## src/rtl/basic_op_server_pkg.sv

```systemverilog
// rtl/basic_op_server_pkg.sv - opcodes, saturation limits and clamp helpers for the shared basic-op unit
package basic_op_server_pkg;

    localparam logic [2:0] OP_ADD    = 3'd0;
    localparam logic [2:0] OP_SUB    = 3'd1;
    localparam logic [2:0] OP_L_ADD  = 3'd2;
    localparam logic [2:0] OP_L_SUB  = 3'd3;
    localparam logic [2:0] OP_MULT   = 3'd4;
    localparam logic [2:0] OP_L_MULT = 3'd5;
    localparam logic [2:0] OP_NEGATE = 3'd6;

    localparam logic [31:0] MAX_16 = 32'h0000_7FFF;
    localparam logic [31:0] MIN_16 = 32'hFFFF_8000;
    localparam logic [31:0] MAX_32 = 32'h7FFF_FFFF;
    localparam logic [31:0] MIN_32 = 32'h8000_0000;

    typedef enum logic {ST_IDLE, ST_SERVE} state_t;

    typedef struct packed {
        logic        ovf;
        logic [31:0] val;
    } alu_out_t;

    // 16-bit results are returned sign-extended to 32 bits
    function automatic alu_out_t sat16(input logic signed [32:0] v);
        alu_out_t r;
        if (v > 33'sd32767)
            r = '{ovf: 1'b1, val: MAX_16};
        else if (v < -33'sd32768)
            r = '{ovf: 1'b1, val: MIN_16};
        else
            r = '{ovf: 1'b0, val: v[31:0]};
        return r;
    endfunction

    // 33-bit value from a 32-bit add/sub or a doubled product; bits 32/31 disagree on overflow
    function automatic alu_out_t sat32(input logic signed [32:0] v);
        alu_out_t r;
        if (v[32] != v[31])
            r = '{ovf: 1'b1, val: (v[32] ? MIN_32 : MAX_32)};
        else
            r = '{ovf: 1'b0, val: v[31:0]};
        return r;
    endfunction

endpackage

```

## src/rtl/basic_op_server_alu.sv

```systemverilog
// rtl/basic_op_server_alu.sv - combinational G.729 saturating basic-op datapath
module basic_op_server_alu
    import basic_op_server_pkg::*;
(
    input  logic [2:0]  op,
    input  logic [31:0] a,
    input  logic [31:0] b,
    output logic [31:0] res,
    output logic        ovf
);

    logic signed [32:0] a16x, b16x, a32x, b32x;
    logic signed [31:0] pa, pb, prod, prod_sh;
    alu_out_t           r;

    always_comb begin
        a16x    = {{17{a[15]}}, a[15:0]};
        b16x    = {{17{b[15]}}, b[15:0]};
        a32x    = {a[31], a};
        b32x    = {b[31], b};
        pa      = {{16{a[15]}}, a[15:0]};
        pb      = {{16{b[15]}}, b[15:0]};
        prod    = pa * pb;
        prod_sh = prod >>> 15;
        case (op)
            OP_ADD:    r = sat16(a16x + b16x);
            OP_SUB:    r = sat16(a16x - b16x);
            OP_L_ADD:  r = sat32(a32x + b32x);
            OP_L_SUB:  r = sat32(a32x - b32x);
            OP_MULT:   r = sat16({prod_sh[31], prod_sh});
            OP_L_MULT: r = sat32({prod, 1'b0});
            OP_NEGATE: r = sat16(33'sd0 - a16x);
            default:   r = '0;
        endcase
        res = r.val;
        ovf = r.ovf;
    end

endmodule

```

## src/rtl/basic_op_server.sv

```systemverilog
// rtl/basic_op_server.sv - round-robin arbiter sharing one saturating basic-op unit among N clients
module basic_op_server
    import basic_op_server_pkg::*;
#(
    parameter int N     = 4,
    parameter int PTR_W = 2
) (
    input  logic              clock,
    input  logic              reset,
    input  logic [N-1:0]      req,
    input  logic [3*N-1:0]    op,
    input  logic [32*N-1:0]   opa,
    input  logic [32*N-1:0]   opb,
    output logic [N-1:0]      grant,
    output logic [31:0]       result,
    output logic [N-1:0]      rvalid,
    output logic              ovf,
    output logic              ovf_stky
);

    state_t             state, state_n;
    logic [N-1:0]       grant_n;
    logic [PTR_W-1:0]   ptr, ptr_n, own, own_n, pick;
    logic               found, fire;
    logic [2:0]         cur_op;
    logic [31:0]        cur_a, cur_b, alu_res;
    logic               alu_ovf;

    function automatic logic [PTR_W-1:0] wrap_add(input logic [PTR_W-1:0] base, input int k);
        int s;
        s = int'(base) + k;
        if (s >= N)
            s = s - N;
        return PTR_W'(s);
    endfunction

    // Scan from the farthest offset down so the requester nearest ptr wins
    always_comb begin
        found = 1'b0;
        pick  = ptr;
        for (int k = N - 1; k >= 0; k--) begin
            if (req[wrap_add(ptr, k)]) begin
                found = 1'b1;
                pick  = wrap_add(ptr, k);
            end
        end
    end

    always_comb begin
        cur_op = op[int'(own) * 3 +: 3];
        cur_a  = opa[int'(own) * 32 +: 32];
        cur_b  = opb[int'(own) * 32 +: 32];
    end

    basic_op_server_alu u_alu (
        .op  (cur_op),
        .a   (cur_a),
        .b   (cur_b),
        .res (alu_res),
        .ovf (alu_ovf)
    );

    always_comb begin
        state_n = state;
        grant_n = grant;
        own_n   = own;
        ptr_n   = ptr;
        fire    = 1'b0;
        case (state)
            ST_IDLE: begin
                if (found) begin
                    grant_n       = '0;
                    grant_n[pick] = 1'b1;
                    own_n         = pick;
                    state_n       = ST_SERVE;
                end
            end
            ST_SERVE: begin
                if (req[own]) begin
                    fire = 1'b1;
                end else begin
                    grant_n = '0;
                    ptr_n   = wrap_add(own, 1);
                    state_n = ST_IDLE;
                end
            end
            default: state_n = ST_IDLE;
        endcase
    end

    always_ff @(posedge clock) begin
        if (reset) begin
            state    <= ST_IDLE;
            grant    <= '0;
            own      <= '0;
            ptr      <= '0;
            result   <= '0;
            rvalid   <= '0;
            ovf      <= 1'b0;
            ovf_stky <= 1'b0;
        end else begin
            state  <= state_n;
            grant  <= grant_n;
            own    <= own_n;
            ptr    <= ptr_n;
            rvalid <= '0;
            ovf    <= 1'b0;
            if (fire) begin
                result      <= alu_res;
                rvalid[own] <= 1'b1;
                ovf         <= alu_ovf;
                ovf_stky    <= ovf_stky | alu_ovf;
            end
        end
    end

endmodule
```

## config.mk

```make
export PLATFORM = ihp-sg13g2
export DESIGN_NAME = basic_op_server
export DESIGN_NICKNAME = d
export VERILOG_FILES = /design/src/rtl/basic_op_server_pkg.sv /design/src/rtl/basic_op_server_alu.sv /design/src/rtl/basic_op_server.sv
export SDC_FILE = /design/constraint.sdc
export NUM_CORES = 1
export LEC_CHECK = 0
export BUFFER_PORTS_ARGS = -buffer_cell sg13g2_buf_2
export CAP_MARGIN = 5
export CORE_MARGIN = 20
export CORE_UTILIZATION = 58
export DETAILED_ROUTE_END_ITERATION = 6
export HOLD_SLACK_MARGIN = 0.03
export PLACE_DENSITY = 0.81
export SLEW_MARGIN = 20
export SYNTH_ARGS = -nofsm -noshare
export SYNTH_HDL_FRONTEND = slang
export SYNTH_SLANG_ARGS = --single-unit
```

## constraint.sdc

```tcl
create_clock -name clock -period 4.25 [get_ports clock]
set_clock_uncertainty 0.1 [all_clocks]
set_input_delay 0.6375 -clock clock [delete_from_list [all_inputs] [get_ports clock]]
set_output_delay 0.6375 -clock clock [all_outputs]
set_load 0.1 [all_outputs]
```

After elaboration in Yosys (flattened, before gate mapping)
Index checks and enable logic that the tools add are counted.
{ "op_classes": {"n_addsub": 14, "n_mul": 2, "magnitude_cmp": 21, "eq_ne": 11, "n_shift": 3, "mux": 49, "bitwise": 4, "reduce_logical": 7} }
{ "op_table": {"columns": ["op", "count"], "rows": [
  ["$mux 33", 11],
  ["$shiftx 128x8->32", 2],
  ["$pmux 33 s7", 1],
  ["$gt 33x16->1 const B", 3],
  ["$lt 33x16->1 const B", 3],
  ["$mux 32", 3],
  ["$add 32x32->33", 1],
  ["$sub 32x32->33", 1],
  ["$mul 16x16->32", 1],
  ["$lt 2x3->1 const B", 6],
  ["$mux 2", 9],
  ["$add 16x16->17", 1],
  ["$gt 17x16->1 const B", 1],
  ["$lt 17x16->1 const B", 1],
  ["$sub 1x16->17 const A", 1],
  ["$sub 16x16->17", 1],
  ["$mux 1", 14],
  ["$ge 3x3->1 const B", 4],
  ["$shiftx 12x5->3", 1],
  ["$bmux 1 s2", 5],
  ["$sub 2x1->2 const B", 5],
  ["$eq 3x3->1 const B", 3],
  ["$mux 4", 2],
  ["$pmux 4 s2", 1],
  ["other kinds (17)", 30]
]} }
{ "totals": {"reg_bits": 47} }

Longest topological paths before layout
Gate-level depths: netlist of run 1.
{ "depth": {"ltp_word": 15, "mapped_depth": 36, "ltp_nobuf": 22} }

Modules after synthesis
From an unflattened synthesis of run 1, not the netlist that was laid out.
{ "unflattened": {"hier_cells": 3624, "area_unflattened_um2": 41086.7} }
{ "by_module_without_submodules": {"columns": ["module", "n_inst", "cells_each", "area_per_inst_um2", "seq_area_each_um2"], "rows": [
  ["basic_op_server_alu", 1, 3315, 34206.5, 0.0],
  ["basic_op_server", 1, 309, 6880.2, 2302.5]
]} }

Least setup slack after synthesis of run 1
No wires, ideal clock.
{ "synth_path": {"path_kind": "input-to-reg", "startpoint": "in opb[104]", "endpoint": "reg result[8]", "arrival_time_ns": 4.222, "required_ns": 4.015, "slack_ns": -0.208, "stages": 28, "path_buffers": 6, "cell_sequence": "mux4_1 -> buf_8 -> buf_8 -> or2_1 -> buf_4 -> o21ai_1 -> a21o_1 -> buf_4 -> xnor2_1 -> xor2_1 -> xnor2_1 -> xor2_1 -> xor2_1 -> xnor2_1 -> xnor2_1 -> xnor2_1 -> xnor2_1 -> xor2_1 -> nand3_1 -> or4_1 -> a21o_2 -> a221oi_1 -> nor4_2 -> buf_8 -> nor4_2 -> buf_8 -> and3_1 -> a221oi_1"} }
{ "synth_via": {"elab_chain_len": 6, "word_cells_on_any_way": 28} }
{ "synth_lines": {"columns": ["item", "line", "text"], "rows": [
  ["start: declaration", "basic_op_server.sv:13", "input logic [32*N-1:0] opb,"],
  ["$shiftx 128x8->32 *", "basic_op_server.sv:52", "cur_b = opb[int'(own) * 32 +: 32];"],
  ["$mul 16x16->32 (tied with other cells)", "basic_op_server_alu.sv:23", "prod = pa * pb;"],
  ["$lt 17x16->1 / $lt 33x16->1 (equally long branches)", "basic_op_server_pkg.sv:29", "else if (v < -33'sd32768)"],
  ["$mux 33", "basic_op_server_pkg.sv:29", null],
  ["$mux 33", "basic_op_server_pkg.sv:27", "if (v > 33'sd32767)"],
  ["$pmux 33 s7 *", "basic_op_server_alu.sv:25", "case (op)"],
  ["end signal: assignment", "basic_op_server.sv:109", "result <= alu_res;"],
  ["end: declaration", "basic_op_server.sv:15", "output logic [31:0] result,"]
]} }
Every way passes the cells marked *; elsewhere a longest branch is shown, timed or not.
A chain may end at the register's enable or synchronous reset.

Worst setup path in the final report of run 1
{ "layout_path": {"startpoint": "in opb[36]", "endpoint": "reg result[13]"} }
The elaborated chain is that of the path after synthesis.

==> out/metrics.yaml, run 1 <==
final_nets: 5587
final_cell_area_um2: 55800
cpPeakStageDelay_ns: 0.24
violations: "negative setup slack"
initial_core_util: 0.593
syn_avg_cell_area_um2: 11.3
hold_buffers: 0
reg2reg_to: "result[13]"
dpl_cell_area_um2: 52400
yosysSeqAreaShare: 0.0543
final_hold_viol_count: 0
end_kind: "register"
grt_max_degree: 9
run_status: "finished with violations"
routedWlPerCell_um: 25.7
tightest_slew_ns: 0.546
vias_per_cell: 6.49
drv_fanout: 0
dp_hpwl_mm: 104
synth_xor_area_frac: 0.200
pre_cts_slack_ns: -0.746
multi_input_area_um2: 34800
grt_pass1_wl_mm: 196
first_iter_violations: 3579
synthSimpleGateAreaFrac: 0.303
clk_latency_ns: 0.18
clock.fmax_ghz: 0.202
io_buffers: 315
synth_compound_area_frac: 0.229
areaGrowthSynthToFinish_pct: 31.4
cts.sinks: 47
fin_ws_ns: -0.710
vias: 34500
slew_viol_final: 0
synth_cell_type_count: 41
hold_path_depth: 2
grt_overflow: 0
h-tree-depth: 3
pin_count: 316
fp-row-count: 70
r2r_start: "own[0]"
n_antenna_cell: 0
slew_headroom: 0.782
drt-pass1-iter-count: 5
worst-path-buf-inv: 7
ff2ff_path_depth: 32
setup_viol: 34
ys_warn_count: 1
most-common-layout-cells: "buf_1, buf_2, nand2_1"
cp.required_ns: 4.19
wl_mm: 137
regArea_um2: 2300
die_h_um: 310
cp-start-kind: "primary input"
critPathTopFamily: "compound AO/OA/AOI/OAI gates"
cts_tree: "done"
synthCells: 3745
numCtsBuffers: 9
grt_setup_unrepaired: "yes"
synth_comb_area_leader: "simple AND/OR/NAND/NOR gates"
syn-cell-area_um2: 42400
layout_commonest_cell: "buf_1"
path_class: "in2reg"
min_path_type: "reg2reg"
tap_cells: 0
antenna_found_initial: 0
track_usage: 0.166
maxCapViolations: 0
root_buffer: "buf_8"
ant_nets: 0
grt_pass1_vias: 29700
die_area_um2: 96400
die_x_um: 310
fillers: 2967
core_area_um2: 71500
path_max_fanout: 7
routabilityCongestion: 0.626
cts_buffer_depth: 2
cp-startpoint: "opb[36]"
reg2reg_setup_slack_ns: -0.64
clk_pin_slew_worst_paths_ns: 0.03
min_from: "result[29]"
synth_top_flop_cell: "dfrbpq_1"
ys_ff_latch: 47
min_period_ns: 4.96
drive_gt1_frac: 0.143
hold_end: "result[29]"
crit_arrival_ns: 4.90
fin_crit_sh: 1.17
synthMuxAreaShare: 0.0754
drc: 0
slowest_stage: "nor4_2"
final cells by class:
cell class / count / share of cell area
Clock buffer: 9 / 0.00381
Clock inverter: 1 / 0.0000976
Tie cell: 47 / 0.00612
Inverter: 130 / 0.0129
Sequential cell: 47 / 0.0413
Multi-Input combinational cell: 3121 / 0.624
Timing Repair Buffer: 1957 / 0.312
cells in the mapped netlist (89+ instances only):
master / number / area share
nor2_1: 304 / 0.052
a21o_1: 100 / 0.030
xnor2_1: 418 / 0.14
inv_1: 126 / 0.016
buf_1: 233 / 0.040
nand2_1: 486 / 0.083
xor2_1: 167 / 0.057
buf_2: 89 / 0.019
a21oi_1: 263 / 0.056
a22oi_1: 111 / 0.028
a221oi_1: 114 / 0.039
nand2b_1: 94 / 0.020
and2_1: 91 / 0.019
o21ai_1: 345 / 0.074
through the flow:
step | hold WS (ns) | utilization | instances | setup TNS (ns)
final | 0.202 | 0.780 | 5312 | -21.66
after detailed placement | 0.194 | 0.733 | 5033 | -20.24
after global placement | 0.187 | 0.733 | 5031 | -10.74
after CTS | 0.206 | 0.766 | 5230 | -4.78
after global routing | 0.226 | 0.780 | 5312 | -26.92
after floorplan | 0.201 | - | 3791 | -1.58
state kept, by name, indices dropped and copies added, names as in the netlist:
signal / count
rvalid: 4
own: 2
state: 1
ovf_stky: 1
ovf: 1
ptr: 2
grant: 4
result: 32
per-layer routing:
layer	wire length [um]	up-vias	part of all wire	GRT usage
Metal1	-	16000	-	-
Metal4	22200	84	0.16	0.0259
Metal5	492	-	0.0036	0
Metal3	51900	3186	0.38	0.233
Metal2	62300	15300	0.46	0.427
worst register-to-register path: cells and delay by family (launching register included):
family / cells / stage delay, ns
simple gates: 7 / 0.86
mux: 1 / 0.24
flops: 1 / 0.21
buf+inv: 10 / 1.14
compound gates: 9 / 1.26
xor+xnor: 5 / 0.96
kinds of logic after synthesis:
family          after synthesis
xor+xnor                    585
compound gates              937
buf+inv                     576
mux                          97
other cells                   1
flops                        47
simple gates               1502
how the worst max path moves through the flow:
| stage | to | cells after the start |
|---|---|---|
| floorplan | result[8] | 28 |
| global placement | result[10] | 29 |
| detailed placement | result[26] | 26 |
| CTS | result[21] | 29 |
| global route | result[26] | 31 |
| finish | result[13] | 29 |
what timing repair did:
action / CTS / global route
setup buffers: 188 / 91
pin swaps: 202 / 151
gates resized for setup: 126 / 66
endpoints found under the setup margin: 34 / 34
endpoints found under the hold margin: 0 / 0
Power of run 1 is left out: the tool's default activity adds up to more than one toggle a clock period on the data nets, which glitch-free logic cannot reach.
==> inputs of run 2 (changes only) <==
- ABC_AREA: unset -> 1
- CORE_UTILIZATION: 58 -> 57
- MAX_ROUTING_LAYER: unset -> Metal4
==> out/metrics.yaml, run 2 <==
numCtsBuffers: 9  # unchanged
wl_metal2_mm: 56.5  # -9.2%
synth_cell_type_count: 37  # -9.8%
final_cell_area_um2: 48700  # -13%
regMostFlops: "result"
cp-start-kind: "register"
drive_gt1_frac: 0.154  # +0.0111
initial_core_util: 0.585  # -0.00788
post-synth-top-count-cell: "nand2_1"
cp.required_ns: 4.20  # about the same
cts.sinks: 47  # unchanged
core_area_um2: 59800  # -16%
routed-wl-metal3_mm: 51.5  # -0.77%
final_hold_viol_count: 0  # unchanged
n_antenna_cell: 0  # unchanged
slew_headroom: 0.802  # +0.0199
grt_pass1_vias: 27600  # -6.8%
end_kind: "register"
die_area_um2: 82800  # -14%
ys_warn_count: 1  # unchanged
routabilityCongestion: 0.710  # +13%
fp-row-count: 64  # -8.6%
slew_viol_final: 0  # unchanged
cpPeakStageDelay_ns: 0.38  # +0.14 ns
syn_avg_cell_area_um2: 10.1  # -11%
die_h_um: 288  # -7.3%
path_class: "reg2reg"
pin_count: 316  # unchanged
routedWlPerCell_um: 27.7  # +7.6%
hold_buffers: 0  # unchanged
min_period_ns: 6.08  # +1.12 ns
slowest_stage: "nand3_1"
min_path_type: "reg2reg"
track_usage: 0.268  # +0.102
fin_ws_ns: -1.83  # -1.12 ns
syn-cell-area_um2: 35000  # -17%
setup_viol: 34  # unchanged
grt_overflow: 0  # unchanged
areaGrowthSynthToFinish_pct: 39.1
cts_buffer_depth: 2  # unchanged
tightest_slew_ns: 0.496  # -0.0498 ns
layout_commonest_cell: "buf_1"
synth_top_flop_cell: "dfrbpq_1"
violations: "negative setup slack"
tap_cells: 0  # unchanged
drt-pass1-iter-count: 6  # +1
drv_fanout: 0  # unchanged
wl_mm: 141  # +3.4%
crit_path_frequent_cell: "xor2_1"
synthCells: 3467  # -7.4%
clk_pin_slew_worst_paths_ns: 0.03  # about the same
drc: 0  # unchanged
worst-path-buf-inv: 10  # +3
r2r_start: "own[1]"
die_x_um: 288  # -7.3%
cp-startpoint: "own[1]"
yosys.area.top_type: "xor2_1"
reg_top3: "result x32, grant x4, rvalid x4"
clock.fmax_ghz: 0.164  # -18%
grt_max_degree: 9  # unchanged
ys_ff_latch: 47  # unchanged
maxCapViolations: 0  # unchanged
ant_nets: 0  # unchanged
final_nets: 5379  # -3.7%
path_max_fanout: 8  # +1
hold_path_depth: 2  # unchanged
io_buffers: 315  # unchanged
antenna_found_initial: 0  # unchanged
fillers: 2209  # -26%
dpl_cell_area_um2: 46400  # -12%
root_buffer: "buf_8"
critPathTopFamily: "XOR/XNOR gates"
path_depth: 44  # +52%
fin_crit_sh: 1.43  # +0.264
first_iter_violations: 4139  # +16%
clk_latency_ns: 0.18  # about the same
crit_arrival_ns: 6.03  # +1.13 ns
min_from: "grant[0]"
yosysSeqAreaShare: 0.0658  # +0.0115
synth_area_leaders: "xor2_1, nand2_1, nor2_1"
vias: 33000  # -4.3%
cts_tree: "done"
h-tree-depth: 3  # unchanged
grt_setup_unrepaired: "yes"
ff2ff_path_depth: 44  # +38%
pre_cts_slack_ns: -1.12  # -0.379 ns
most-common-layout-cells: "buf_1, nand2_1, nor2_1"
vias_per_cell: 6.46  # -0.39%
largest_register_ffs: 32  # unchanged
wl_metal4_mm: 33.4  # +51%
dp_hpwl_mm: 95.5  # -7.9%
yosys-top-cells-count: "nand2_1, nor2_1, xor2_1"
run_status: "finished with violations"
synth_top_area_share: 0.144  # +0.000852
grt_pass1_wl_mm: 190  # -3.1%
[run 2: area by class of cell]
class,instances,area [um2],share of cell area
clock buffers,9,212,0.00436
clock inverters,1,5.44,0.000112
inverters,335,1920,0.0395
multi-input cells,2919,29100,0.598
flip-flops and latches,47,2310,0.0473
tie cells,47,341,0.00700
repair buffers,1746,14800,0.304
[run 2: worst paths after layout]
kind | endpoint | slack (ns)
min reg2reg | grant[0] | 0.22
min | grant[0] | 0.22
max | result[3] | -1.83
max reg2reg | result[3] | -1.83
[run 2: cells by family (layout without fill, tap and decap cells)]
group,after synthesis,after routing,synth area share
xor+xnor,561,561,0.233
buf+inv,500,2091,0.114
simple gates,1824,1824,0.431
flops,47,47,0.0658
other cells,1,47,0.000207
compound gates,534,534,0.156
[run 2: stage by stage]
step	util	TNS [ns]	std cells	hold WS, ns
2_1_floorplan	-	-5.40	3513	0.297
3_3_place_gp	0.775	-26.76	4921	0.189
3_5_place_dp	0.775	-36.36	4921	0.197
4_1_cts	0.802	-22.84	5046	0.208
5_1_grt	0.814	-65.92	5104	0.229
6_report	0.814	-60.32	5104	0.216
[run 2: tightest hold or removal path, cell delays in order, from the launching register on]
cell	delay (ns)
dfrbpq_1	0.18
nand2_1	0.04
a21oi_1	0.06
[run 2: timing repair]
item                       in CTS  in global routing
resized for setup              91                 59
setup endpoints to repair      34                 34
hold endpoints to repair        0                  0
setup buffers                 118                 65
pin swaps                     115                 86
[run 2: layer usage]
| layer | global-route usage | part of all wire | up-vias |
|---|---|---|---|
| Metal2 | 0.493 | 0.40 | 14400 |
| Metal4 | 0.0699 | 0.24 | 0 |
| Metal3 | 0.246 | 0.36 | 4399 |
| Metal1 | - | - | 14200 |
| Metal5 | - | 0 | - |
Power of run 2 is left out for the same reason.
